File: config.mk
export PLATFORM = ihp-sg13g2
export DESIGN_NAME = control_sequencer
export DESIGN_NICKNAME = d
export VERILOG_FILES = /design/src/rtl/control_sequencer.sv
export SDC_FILE = /design/constraint.sdc
export NUM_CORES = 1
export LEC_CHECK = 0
export BUFFER_PORTS_ARGS = -buffer_cell sg13g2_buf_2
export CAP_MARGIN = 10
export CORE_AREA = 20 20 83 86
export CTS_BUF_LIST = sg13g2_buf_2
export DETAILED_ROUTE_END_ITERATION = 6
export DIE_AREA = 0 0 103 106
export PLACE_DENSITY = 0.94
export RECOVER_POWER = 50
export SYNTH_ARGS = -nofsm -noshare
export SYNTH_HDL_FRONTEND = slang
export SYNTH_SLANG_ARGS = --single-unit
File: constraint.sdc
create_clock -name Clock -period 2.1 [get_ports Clock]
set_input_delay 0.42 -clock Clock [delete_from_list [all_inputs] [get_ports Clock]]
set_output_delay 0.42 -clock Clock [all_outputs]
set_load 0.03 [all_outputs]
File: src/rtl/control_sequencer.sv
`default_nettype none
// ============================================================================
// control_sequencer: hardwired fetch/decode/execute control unit for the System datapath.
// Build option MEM_WAIT_EN: F1, LD-T6 and ST-T7 stall until memory_done.   Rev 1.0
// ============================================================================
module control_sequencer #(
    parameter int DATA_WIDTH = 32,
    parameter int STATE_W    = 6
) (
    input  logic                  Clock,
    input  logic                  clear,
    input  logic [DATA_WIDTH-1:0] IR_in,
    input  logic                  con_ff_bit,
    input  logic                  memory_done,
    input  logic                  Stop,
    output logic                  PCout,
    output logic                  MDRout,
    output logic                  Zlo_out,
    output logic                  Cout,
    output logic                  Rout,
    output logic                  Gra,
    output logic                  Grb,
    output logic                  Grc,
    output logic                  MARin,
    output logic                  MDRin,
    output logic                  IRin,
    output logic                  PCin,
    output logic                  Yin,
    output logic                  Zin,
    output logic                  Rin,
    output logic                  CONin,
    output logic                  IncPC,
    output logic                  Mem_Read,
    output logic                  Mem_Write,
    output logic                  Mem_enable512x32,
    output logic [4:0]            opcode,
    output logic                  Run,
    output logic                  illegal_op,
    output logic [STATE_W-1:0]    state_out
);
    localparam logic [4:0] OP_LD   = 5'b00000;
    localparam logic [4:0] OP_LDI  = 5'b00001;
    localparam logic [4:0] OP_ST   = 5'b00010;
    localparam logic [4:0] OP_ADD  = 5'b00011;
    localparam logic [4:0] OP_SUB  = 5'b00100;
    localparam logic [4:0] OP_AND  = 5'b00101;
    localparam logic [4:0] OP_OR   = 5'b00110;
    localparam logic [4:0] OP_ORI  = 5'b01010;
    localparam logic [4:0] OP_ANDI = 5'b01011;
    localparam logic [4:0] OP_ADDI = 5'b01100;
    localparam logic [4:0] OP_BR   = 5'b10011;
    localparam logic [4:0] OP_NOP  = 5'b11010;
    localparam logic [4:0] OP_HALT = 5'b11011;

    typedef enum logic [STATE_W-1:0] {
        S_RESET, S_F0, S_F1, S_F2, S_DECODE, S_HALTED,
        S_ALU_T4, S_WB_T5, S_LDI_T4, S_IMM_T4,
        S_LD_T4, S_LD_T5, S_LD_T6, S_LD_T7,
        S_ST_T4, S_ST_T5, S_ST_T6, S_ST_T7,
        S_BR_T4, S_BR_T5, S_BR_T6
    } state_t;

    state_t     state_q, state_d, w_fin;
    logic [4:0] w_op;
    logic       w_mem_ok;
    logic       w_unused;

    assign w_op      = IR_in[DATA_WIDTH-1 -: 5];
    assign w_fin     = Stop ? S_HALTED : S_F0;
    assign state_out = state_q;

`ifdef MEM_WAIT_EN
    assign w_mem_ok = memory_done;
    assign w_unused = ^IR_in[DATA_WIDTH-6:0];
`else
    assign w_mem_ok = 1'b1;
    assign w_unused = ^{IR_in[DATA_WIDTH-6:0], memory_done};
`endif

    always_ff @(posedge Clock or negedge clear) begin
        if (!clear) state_q <= S_RESET;
        else        state_q <= state_d;
    end

    always_comb begin
        state_d = state_q;
        case (state_q)
            S_RESET:  state_d = S_F0;
            S_F0:     state_d = S_F1;
            S_F1:     if (w_mem_ok) state_d = S_F2;
            S_F2:     state_d = S_DECODE;
            S_DECODE: begin
                case (w_op)
                    OP_LD:                    state_d = S_LD_T4;
                    OP_ST:                    state_d = S_ST_T4;
                    OP_LDI:                   state_d = S_LDI_T4;
                    OP_ADDI, OP_ANDI, OP_ORI: state_d = S_IMM_T4;
                    OP_ADD, OP_SUB, OP_AND, OP_OR: state_d = S_ALU_T4;
                    OP_BR:                    state_d = S_BR_T4;
                    OP_HALT:                  state_d = S_HALTED;
                    default:                  state_d = w_fin;  // NOP and unrecognised opcodes
                endcase
            end
            S_HALTED: state_d = S_HALTED;
            S_ALU_T4, S_LDI_T4, S_IMM_T4: state_d = S_WB_T5;
            S_WB_T5:  state_d = w_fin;
            S_LD_T4:  state_d = S_LD_T5;
            S_LD_T5:  state_d = S_LD_T6;
            S_LD_T6:  if (w_mem_ok) state_d = S_LD_T7;
            S_LD_T7:  state_d = w_fin;
            S_ST_T4:  state_d = S_ST_T5;
            S_ST_T5:  state_d = S_ST_T6;
            S_ST_T6:  state_d = S_ST_T7;
            S_ST_T7:  if (w_mem_ok) state_d = w_fin;
            S_BR_T4:  state_d = S_BR_T5;
            S_BR_T5:  state_d = S_BR_T6;
            S_BR_T6:  state_d = w_fin;
            default:  state_d = S_RESET;
        endcase
    end

    always_comb begin
        {PCout, MDRout, Zlo_out, Cout, Rout, Gra, Grb, Grc} = 8'b0;
        {MARin, MDRin, IRin, PCin, Yin, Zin, Rin, CONin}    = 8'b0;
        {IncPC, Mem_Read, Mem_Write, Mem_enable512x32}      = 4'b0;
        opcode     = 5'd0;
        illegal_op = 1'b0;
        Run        = (state_q != S_RESET) && (state_q != S_HALTED);
        case (state_q)
            S_F0:     begin PCout = 1'b1; MARin = 1'b1; IncPC = 1'b1; Zin = 1'b1; end
            S_F1:     begin
                Zlo_out = 1'b1; PCin = 1'b1; Mem_Read = 1'b1;
                Mem_enable512x32 = 1'b1; MDRin = 1'b1;
            end
            S_F2:     begin MDRout = 1'b1; IRin = 1'b1; end
            // T3 strobes depend on the freshly loaded IR, so decode it directly here
            S_DECODE: begin
                case (w_op)
                    OP_LD, OP_LDI, OP_ST, OP_ADDI, OP_ANDI, OP_ORI,
                    OP_ADD, OP_SUB, OP_AND, OP_OR: begin Grb = 1'b1; Rout = 1'b1; Yin = 1'b1; end
                    OP_BR:            begin Gra = 1'b1; Rout = 1'b1; CONin = 1'b1; end
                    OP_NOP, OP_HALT:  ;
                    default:          illegal_op = 1'b1;
                endcase
            end
            S_ALU_T4: begin Grc = 1'b1; Rout = 1'b1; Zin = 1'b1; opcode = w_op; end
            S_IMM_T4: begin Cout = 1'b1; Zin = 1'b1; opcode = w_op; end
            S_LDI_T4, S_LD_T4, S_ST_T4: begin Cout = 1'b1; Zin = 1'b1; opcode = OP_ADD; end
            S_WB_T5:  begin Zlo_out = 1'b1; Gra = 1'b1; Rin = 1'b1; end
            S_LD_T5, S_ST_T5: begin Zlo_out = 1'b1; MARin = 1'b1; end
            S_LD_T6:  begin Mem_Read = 1'b1; Mem_enable512x32 = 1'b1; MDRin = 1'b1; end
            S_LD_T7:  begin MDRout = 1'b1; Gra = 1'b1; Rin = 1'b1; end
            S_ST_T6:  begin Gra = 1'b1; Rout = 1'b1; MDRin = 1'b1; end
            S_ST_T7:  begin Mem_Write = 1'b1; Mem_enable512x32 = 1'b1; end
            S_BR_T4:  begin PCout = 1'b1; Yin = 1'b1; end
            S_BR_T5:  begin Cout = 1'b1; Zin = 1'b1; opcode = OP_ADD; end
            S_BR_T6:  begin Zlo_out = 1'b1; PCin = con_ff_bit; end
            default:  ;
        endcase
    end

endmodule
`default_nettype wire

-- Word-level counts from Yosys, hierarchy flattened
Index checks and enable logic that the tools add are counted.
- flip-flop bits (word level): 6
- input port bits: 37
- output and inout bits: 33
- equal/unequal tests: 33
- muxes and demuxes: 29
- reduce and logical (&&, ||, !) cells: 25
- operators with widths (kind ; number):
    5-bit one-hot mux with 16 select lines ; 1
    6-bit by 4-bit == test with 1-bit output, second input constant ; 8
    5-bit one-hot mux with 7 select lines ; 1
    6-bit by 5-bit == test with 1-bit output, second input constant ; 5
    6-bit by 3-bit == test with 1-bit output, second input constant ; 4
    1-bit two-way mux ; 21
    3-bit OR reduction ; 6
    5-bit by 3-bit == test with 1-bit output, second input constant ; 3
    5-bit by 4-bit == test with 1-bit output, second input constant ; 3
    5-bit == test, second input constant ; 3
    13-bit OR reduction ; 1
    6-bit by 2-bit == test with 1-bit output, second input constant ; 2
    2-bit OR reduction ; 6
    4-bit OR reduction ; 3
    11-bit OR reduction ; 1
    5-bit by 2-bit == test with 1-bit output, second input constant ; 2
    5-bit one-hot mux with 2 select lines ; 1
    10-bit OR reduction ; 1
    5-bit OR reduction ; 2
    1-bit one-hot mux with 2 select lines ; 4
    7-bit OR reduction ; 1
    6-bit by 1-bit == test with 1-bit output, second input constant ; 1
    6-bit zero test ; 1
    6-bit by 3-bit != test with 1-bit output, second input constant ; 1
    other kinds (5) ; 5

-- Longest topological paths before layout
Gate-level depths: netlist of the first run.
- word-level depth: 4
- mapped depth: 6
- gate-level depth less buffers: 5

-- Worst setup path after synthesis of the first run
Ideal clock, no wire load.
- path kind: in2out
- start point: in IR_in[28]
- end point: out illegal_op
- arrival time: 1.103 ns
- data required time: 1.680 ns
- slack: 0.577 ns
- stages: 5
- buffers on the path: 0
- cells stage by stage: nand2b_2 a21oi_1 nor2b_1 nor2_1 nor4_1
- longest elaborated chain between the ends: 4
- elaborated cells on any way between the ends: 16
- classes of those cells: eq/ne (12); mux (2); reduce/logical (2)
- RTL lines (what ; line ; RTL):
    start, declared ; 12 ; input logic [DATA_WIDTH-1:0] IR_in,
    5-bit == test (tied with other cells) ; 138 ; case (w_op)
    13-bit OR reduction (no source line) * ; n/a ;
    1-bit two-way mux * ; 138 ;
    1-bit two-way mux * ; 129 ; case (state_q)
    end, declared ; 38 ; output logic illegal_op,
Mark *: on every way between the ends. The rest lies on a longest branch, timed or not.

-- Worst setup path after layout of the first run
- start point: reg state_q[3], in the netlist state_out[3]
- end point: out Gra
- longest elaborated chain between the ends: 3
- elaborated cells on any way between the ends: 6
- classes of those cells: eq/ne (4); mux (1); reduce/logical (1)
- RTL lines (what ; line ; RTL):
    start, declared ; 63 ; state_t state_q, state_d, w_fin;
    start signal, assigned ; 82 ; else state_q <= state_d;
    6-bit by 5-bit == test with 1-bit output (tied with other cells) ; 129 ;
    3-bit OR reduction (no source line) ; n/a ;
    1-bit one-hot mux with 2 select lines * ; 129 ;
    end, declared ; 21 ; output logic Gra,
Marks and branches as above.

==> results.md, run 1 <==
* Status: completed
* Int Pwr at 0.494 mW
* Detailed Place HPWL at between 4 and 5 mm
* Vias in the first global route at 1339
* Die area at 0.0109 mm^2
* CTS tree: done
* Synth area leaders: dfrbpq_1 13%, o21ai_1 8.8%, nor2_1 8.6%
* Synth Net Count at 218
* Synth Flop Type: dfrbpq_1
* Sequential element share of the synthesized area at 13.2%
* Gp weighted congestion at 0.543
* H-tree depth at 1
* Metal3 Routed Length at 2.24 mm
* Initial drt markers at between 100 and 150
* Final hold vios at 0
* Largest delay contributor family on the critical path: simple AND/OR/NAND/NOR gates
* Net Sw Frac at 55.6%
* WHS Endpoint: state_out[3]
* Slowest cell on crit path: nand4_1
* Post-layout net count at 270
* Initial antenna violation count at 0
* Cells on worst reg2reg path at 6
* Most instantiated library cell after synthesis: nor2_1
* Area Growth Syn to Fin at 19.6%
* PwrDens at 502 mW/mm^2
* FP Rows at 16
* IO Pins at 70
* P_leak at 103 nW
* Vias per cell at around 6.1
* DRC viols at 0
* First-pass GRT wire length at 8.09 mm
* Clock Power Share at 4.8%
* TAP cells at 0
* Largest net degree at the start of global routing at 9
* Syn. warnings at 1
* Post-Syn Instances at 181
* WP data required at 1.68 ns
* Largest stage delay, worst path at 0.27 ns
* Reg clk slew, reported paths at around 0.040 ns
* Starting Density at 49.1%
* CP Class: reg2out
* Diodes inserted at 0
* Setup TNS at 0 ns
* Net Sw Power at around 0.62 mW
* DR WL/cell at approximately 22 um
* Post-CTS Resized at 0
* Port Buf Inserts at 40
* Max Buffers Root-to-Sink at 2
* Slew @ Worst Pin at 0.260 ns
* Overall Power at 1.11 mW
* Drt first pass iters at 4
* Die Span Y at 106 um
* Register bit total from synthesis at 5
* Total Routing Usage GR at 6.38%
* Worst skew pair latency at 0.14 ns
* Mapped Area at 0.00185 mm^2
* CTS Buf Count at 3
* Fraction of the cycle the final worst path needs at 84.6%
* Crit. End Element: primary output
* Max IR drop VDD at 5.09 mV
* Worst Path Buf+Inv at 2
* RSZ-0062 raised after global routing: false
* Clock skew at approximately 0.00031 ns
* Via count at approximately 1400
* Share of cells above drive strength 1 at 15.1%
* Mean post-synth cell area at 10.2 um^2
* Post-CTS Setup Inserts at 0
* Reg2reg start: state_out[2]
* Routed Antenna Nets at 0
* Core area at 0.00377 mm^2
* Hold Buf Count CTS at 0
* Min Tclk post-route at 1.78 ns
* R2R Setup Slk at 0.87 ns
* Comb power frac at 76.8%
* Relative slew slack at around 90%
* Max FFs per register at 5
* Die width at about 100 um
* Fin Hold WS at 0.344 ns
* Fmax at 0.563 GHz
* Gr ovfl total at 0
* # fillers at 251
* Cell variety after synth at 30
* Synth top area share at 13.2%
* Final setup vio count at 0
* Critical-path cell list: buf_1 > nor2b_2 > nand2_2 > nor3_1 > nand4_1 > nand3b_1 > buf_2
* Hold Crit Class: reg2reg
* Commonest cells post-synth: 22 x nor2_1, 19 x nand2_1, 18 x o21ai_1
* Hold Path Origin: state_out[3]
* Root Buffer: buf_2
* Metal2 WL at 2.57 mm
* Area leader, netlist: dfrbpq_1
* Startpoint class of the critical path: flip-flop
* Max-fanout violation count at 0
* WP data arrival at roughly 1.4 ns
* Num Clock Sinks at 5
* Final Max Tran Viols at 0
* Share of power burned in registers at 18.5%
* Routed wire length at 5.04 mm
* Peak fanout along the critical path at 8
* Max Cap Viol at 0
* Reg-to-reg endpoint: state_out[0]
* Metal4 wire len at 226 um
* Worst Hold Path Cells at 2
tightest hold or removal path, delay by kind of cell, from the launching register on:
family             cells  cell delay (ns)
AOI/OAI and AO/OA      1             0.06
DFF                    1             0.21
and+or+nand+nor        1             0.04
layer usage:
layer	vias up	part of all wire, %	track usage, %
Metal1	724	-	-
Metal2	627	51	17.7
Metal3	55	44	9.12
Metal4	0	4.5	0
Metal5	-	0	0
through the flow:
stage	util, %	instances	cell area (um^2)	setup slack (ns)
global placement	58.8	228	2220	0.392
global route	58.7	232	2220	0.215
CTS	59.6	232	2250	0.345
detailed placement	58.8	228	2220	0.345
finish	58.7	232	2220	0.323
floorplan	-	181	1850	0.577
placed cells by master, fill, tap and decap left out:
cell type,n
a21o_1,3
a21oi_1,16
a221oi_1,2
a22oi_1,12
and2_1,10
buf_1,33
buf_2,31
dfrbpq_1,5
inv_1,10
mux2_1,1
nand2_1,19
nand2_2,1
nand2b_1,6
nand3_1,10
nand3b_1,1
nand4_1,2
nor2_1,22
nor2_2,2
nor2b_1,8
nor2b_2,1
nor3_1,7
nor4_1,2
o21ai_1,18
or2_1,7
tielo,1
xnor2_1,2
cell families (layout without fill, tap and decap cells):
kind of cell | Yosys count | count (layout) | synth area share [%]
and+or+nand+nor | 98 | 98 | 45.8
AOI/OAI and AO/OA | 51 | 51 | 27.3
buffers and inverters | 23 | 74 | 10.8
DFF | 5 | 5 | 13.2
xor gates and xnor gates | 2 | 2 | 1.57
other | 1 | 1 | 0.392
muxes | 1 | 1 | 0.980
how the worst max path moves through the flow:
| stage | depth (start not counted) | to | startpoint |
|---|---|---|---|
| after floorplan | 5 | illegal_op | IR_in[28] |
| after global routing | 7 | Rout | IR_in[28] |
| after CTS | 7 | Rout | IR_in[30] |
| after global placement | 7 | Rout | IR_in[30] |
| after detailed placement | 7 | Rout | IR_in[30] |
| final | 7 | Gra | state_out[3] |
power groups by stage:
stage	Sequential (mW)	Clock [mW]	Combinational, mW
floorplan	0.221	0	0.606
global placement	0.205	0	0.851
detailed placement	0.207	0	0.867
CTS	0.205	0.0540	0.871
global route	0.209	0.0577	0.933
finish	0.205	0.0529	0.854
layout make-up:
cell class,count,area (um^2),share of cell area (%)
Tie cell,1,7.26,0.328
Multi-Input combinational cell,152,1390,62.7
Timing Repair Buffer,61,494,22.3
Sequential cell,5,245,11.1
Inverter,9,49.0,2.21
Clock buffer,3,27.2,1.23
Clock inverter,1,5.44,0.246
Power figures use the tool's default switching activity.
==> run 2, diff against run 1 <==
Settings changed: CORE_AREA 20 20 83 86 to not set, CORE_MARGIN set to 20, CORE_UTILIZATION set to 48, DIE_AREA 0 0 103 106 to not set, PLACE_DENSITY 0.94 to 0.95.
Clock period 2.1 ns to 1.7 ns, I/O delays scaled along.
==> run 2 against run 1 <==
  * Global-route usage up 0.51 points
  * Register-to-register slack worse by 0.35 ns
  * Setup slack lost 0.21 ns
  * Final cell count increased by 1.7%
  * Sequential power is 20% higher
  * Utilization is 5.6 points higher
  * Combinational power grew 29%
  * Via count rose by 0.57%
  * Worst hold slack better by 0.082 ns
  * Flip-flop and latch count unchanged
  * Non-clock buffer count grew 4
  * Sequential share of layout area down 0.21 points
  * Critical path type unchanged
  * Largest power group unchanged
==> results.md, run 2 (synthesis gave the netlist of run 1 again) <==
* Reg clk slew, reported paths at 0.04 ns
* Net Sw Frac at 55.2%
* CP Class: reg2out
* Die width at 102 um
* Area Growth Syn to Fin at 21.9%
* Max Cap Viol at 0
* Initial antenna violation count at 0
* CTS Buf Count at 3
* Hold Path Origin: Stop
* Share of power burned in registers at 17.5%
* Routed Antenna Nets at 0
* Initial drt markers at 126
* Crit. End Element: primary output
* Total Routing Usage GR at 6.88%
* Detailed Place HPWL at 4.31 mm
* Commonest non-fill, non-tap cell in the layout: buf_2
* Port Buf Inserts at 40
* First-pass GRT wire length at approximately 8.5 mm
* R2R Setup Slk at 0.52 ns
* Die area at 0.0104 mm^2
* Fin Hold WS at roughly 0.43 ns
* DRC viols at 0
* Hold Crit Class: in2reg
* Startpoint class of the critical path: flip-flop
* Routed wire length at 5.16 mm
* IO Pins at 70
* Post-layout net count at 274
* Relative slew slack at 91.5%
* Reg2reg start: state_out[2]
* Overall Power at 1.41 mW
* CTS tree: done
* Worst skew pair latency at 0.14 ns
* Core area at 0.00351 mm^2
* Clock skew at 0.000760 ns
* Int Pwr at about 0.63 mW
* Gp weighted congestion at 0.514
* PwrDens at around 620 mW/mm^2
* Peak fanout along the critical path at 7
* Fraction of the cycle the final worst path needs at 93.6%
* FP Rows at 15
* DP Area at 0.00225 mm^2
* Most frequent cells in the layout: 35 x buf_2, 33 x buf_1, 22 x nor2_1, 19 x nand2_1, 18 x o21ai_1
* Setup TNS at 0 ns
* Vias per cell at roughly 6.0
* Net Sw Power at 0.775 mW
* Max-fanout violation count at 0
* RSZ-0062 raised after global routing: false
* Diodes inserted at 0
* Critical path origin: state_out[2]
* Drt first pass iters at 4
* Final setup vio count at 0
* Min Tclk post-route at ~1.6 ns
* Status: completed
* H-tree depth at 1
* Largest net degree at the start of global routing at 9
* Hold Buf Count CTS at 0
* Worst Hold Path Cells at 3
* Gr ovfl total at 0
* Root Buffer: buf_2
* P_leak at roughly 87 nW
* Num Clock Sinks at 5
* Comb power frac at slightly below 80%
* Final Max Tran Viols at 0
* Max FFs per register at 5
* WP data required at approximately 1.4 ns
* TAP cells at 0
* Share of cells above drive strength 1 at 16.9%
* Final Instance Area at 0.00226 mm^2
* Starting Density at 52.8%
* Final hold vios at 0
* WP data arrival at 1.25 ns
* Max Buffers Root-to-Sink at 2
* Clock Power Share at 4.6%
* Post-CTS Setup Inserts at 0
* Die Span Y at 102 um
* DR WL/cell at around 22 um
* Cells on worst reg2reg path at 7
* Fmax at between 0.6 and 0.7 GHz
* Slew @ Worst Pin at ~0.21 ns
* Max IR drop VDD at 7.91 mV
* Vias in the first global route at ~1400
* Via count at 1414
run 2: cell count changes in the layout (fill, tap and decap cells not counted), sizes merged:
cell	before	now
buf	64	68
run 2: layout make-up:
cell class | instances | area (um^2)
fillers | 214 | 1250
flip-flops and latches | 5 | 245
inverters | 9 | 49.0
clock buffers | 3 | 27.2
clock inverters | 1 | 5.44
tie cells | 1 | 7.26
repair buffers | 65 | 530
multi-input cells | 152 | 1400
run 2: routing by layer:
layer | share of wire (%) | wire [um] | GRT usage [%] | vias up
Metal2 | 53 | 2740 | 18.3 | 618
Metal1 | - | - | - | 729
Metal5 | 0 | 0 | 0 | -
Metal4 | 4.9 | 254 | 0 | 0
Metal3 | 42 | 2170 | 10.3 | 67
run 2: final timing paths:
path,to
setup / recovery,MARin
hold / removal,state_out[2]
setup reg to reg,state_out[1]
hold reg to reg,state_out[0]
max in group asynchronous,state_out[2]
min in group asynchronous,state_out[1]
run 2: power groups by stage:
stage / sequential, mW / clock [mW] / combinational (mW)
5_1_grt: 0.249 / 0.0722 / 1.20
3_3_place_gp: 0.246 / 0 / 1.08
2_1_floorplan: 0.273 / 0 / 0.749
4_1_cts: 0.246 / 0.0668 / 1.10
6_report: 0.246 / 0.0645 / 1.10
3_5_place_dp: 0.247 / 0 / 1.10
run 2: stage by stage:
step | utilization, % | setup slack [ns] | std cells
final | 64.3 | 0.109 | 236
after global routing | 64.3 | 0.000816 | 236
after CTS | 65.0 | 0.122 | 236
after detailed placement | 64.0 | 0.222 | 232
after global placement | 64.0 | 0.250 | 232
after floorplan | - | 0.270 | 181
run 2: critical path, cell delays in order (launching register included):
cell      delay [ns]
dfrbpq_1        0.22
buf_1           0.14
buf_1           0.13
inv_1           0.11
nand2_1         0.16
o21ai_1         0.13
and2_1          0.12
buf_2           0.12
run 2: timing repair:
item | CTS | global route
setup endpoints to repair | 0 | 3
hold endpoints to repair | 0 | 0
gates resized for setup | 0 | 1
==> run 3, diff against run 2 <==
Settings changed: GPL_TIMING_DRIVEN set to 0, RECOVER_POWER 50 to 25.
==> run 3 against run 2 <==
  * Combinational power up 7%
  * Largest power group unchanged
  * Clock power up 1%
  * Count of clock-buffer cells in the layout unchanged
  * Die area unchanged
  * Sequential share of layout area down 0.51 points
  * Critical path type is now in2out
  * Final area up 5.0%
  * Power up 5.9%
  * First-iteration DRC count unchanged
  * Worst hold slack better by 0.015 ns
==> results.md, run 3 (synthesis gave the netlist of run 1 again) <==
* Root Buffer: buf_2
* Post-CTS Setup Inserts at 0
* Slew @ Worst Pin at 0.211 ns
* Share of cells above drive strength 1 at 26.8%
* Via count at 1485
* Setup WS pre-CTS at -0.0410 ns
* Max Buffers Root-to-Sink at 2
* Initial drt markers at 126
* Non-Filler Instances at 239
* PwrDens at 628 mW/mm^2
* Int Pwr at about 0.67 mW
* Crit. End Element: primary output
* IO Pins at 70
* Reg clk slew, reported paths at 0.03 ns
* CP Class: in2out
* Startpoint class of the critical path: input pin
* Max Cap Viol at 0
* Initial antenna violation count at 0
* Die width at 102 um
* Reg2reg start: state_out[2]
* TAP cells at 0
* FP Rows at 15
* Reg-to-reg endpoint: state_out[4]
* CP endpoint: Rout
* Metal2 WL at 2.80 mm
* P_leak at around 84 nW
* Final hold vios at 0
* Status: completed
* Routed wire length at around 5.7 mm
* Die area at about 0.010 mm^2
* Vias per cell at 6.21
* Port Buf Inserts at 40
* Final Max Tran Viols at 0
* Critical path origin: IR_in[30]
* Clock Power Share at 4.4%
* Commonest non-fill, non-tap cell in the layout: buf_2
* # placed instances at between 200 and 250
* Detailed Place HPWL at 4.54 mm
* Metal4 wire len at roughly 410 um
* Vias in the first global route at approximately 1400
* WP data required at about 1.4 ns
* H-tree depth at 1
* Total Routing Usage GR at between 7 and 8%
* DR WL/cell at 23.7 um
* Fraction of the cycle the final worst path needs at a little over nine tenths
* PnR worst setup slack at 0.0617 ns
* Fmax at 0.610 GHz
* WP data arrival at 1.30 ns
* Top Layer Used: Metal4
* Clock skew at 0.00308 ns
* Max IR drop VDD at ~9.6 mV
* Comb power frac at 79.3%
* Core area at 0.00351 mm^2
* Net Sw Frac at 54.7%
* Num Clock Sinks at 5
* Min Tclk post-route at 1.64 ns
* Gr ovfl total at 0
* Worst skew pair latency at about 0.14 ns
* R2R Setup Slk at 0.54 ns
* DRC viols at 0
* Peak fanout along the critical path at 8
* Largest net degree at the start of global routing at 9
* # fillers at 205
* Cells on worst reg2reg path at 8
* Die Span Y at just over 100 um
* Metal3 Routed Length at 2.44 mm
* Final setup vio count at 0
* Gp weighted congestion at 0.514
* Net Sw Power at between 0.8 and 0.9 mW
* Hold Crit Class: in2reg
* Routed Antenna Nets at 0
* CTS Buf Count at 3
* CTS tree: done
* Relative slew slack at 91.6%
* Most frequent cells in the layout: 50 x buf_2, 21 x nor2_1, 19 x nand2_1, 18 x o21ai_1, 17 x buf_1
* Final Instance Area at 0.00237 mm^2
* Overall Power at 1.49 mW
* DP Area at 0.00232 mm^2
* Diodes inserted at 0
* Setup TNS at 0 ns
* Share of power burned in registers at 16.3%
* Max FFs per register at 5
* Post-layout net count at roughly 280
* Area Growth Syn to Fin at 28.0%
* Hold Buf Count CTS at 0
* Max-fanout violation count at 0
* Drt first pass iters at 4
* Starting Density at 52.8%
* First-pass GRT wire length at 8.74 mm
-- run 3: layout make-up --
class	instances	area, um^2	share of cell area (%)
Buffer	14	151	6.35
Clock buffer	3	27.2	1.15
Clock inverter	1	5.44	0.230
Inverter	9	49.0	2.07
Multi-Input combinational cell	152	1420	59.9
Sequential cell	5	245	10.3
Tie cell	1	7.26	0.306
Timing Repair Buffer	54	466	19.7
-- run 3: stage by stage --
stage | hold slack (ns) | utilization, %
2_1_floorplan | 0.437 | -
3_3_place_gp | 0.495 | 63.1
3_5_place_dp | 0.489 | 66.0
4_1_cts | 0.403 | 67.1
5_1_grt | 0.452 | 67.5
6_report | 0.441 | 67.5
-- run 3: worst min path at each step --
stage                     slack [ns]          from           end  depth (start not counted)
after floorplan                 0.44         clear  state_out[0]                          0
after global placement          0.50  state_out[3]  state_out[0]                          4
after detailed placement        0.49  state_out[3]  state_out[0]                          4
after CTS                       0.40         clear  state_out[1]                          1
after global routing            0.45         clear  state_out[4]                          1
final                           0.44          Stop  state_out[2]                          3
-- run 3: what timing repair did --
action	4_1_cts	5_1_grt
pin swaps	0	1
gates resized for setup	1	10
setup endpoints to repair	1	14
endpoints found under the hold margin	0	0
-- run 3: worst max-delay path: stages --
cell,delay [ns]
buf_2,0.06
buf_4,0.09
buf_1,0.16
a21oi_1,0.15
nor3_2,0.18
and2_1,0.14
o21ai_1,0.06
buf_2,0.12
-- run 3: layer usage --
layer / up-vias / global-route usage [%]
Metal5: - / 0
Metal2: 663 / 19.0
Metal3: 86 / 10.8
Metal4: 0 / 0
Metal1: 736 / -
-- run 3: power groups by stage --
| stage | combinational [mW] | clock, mW | sequential [mW] |
|---|---|---|---|
| finish | 1.18 | 0.0654 | 0.243 |
| global route | 1.27 | 0.0716 | 0.245 |
| CTS | 1.15 | 0.0647 | 0.244 |
| detailed placement | 1.14 | 0 | 0.245 |
| global placement | 1.09 | 0 | 0.245 |
| floorplan | 0.749 | 0 | 0.273 |
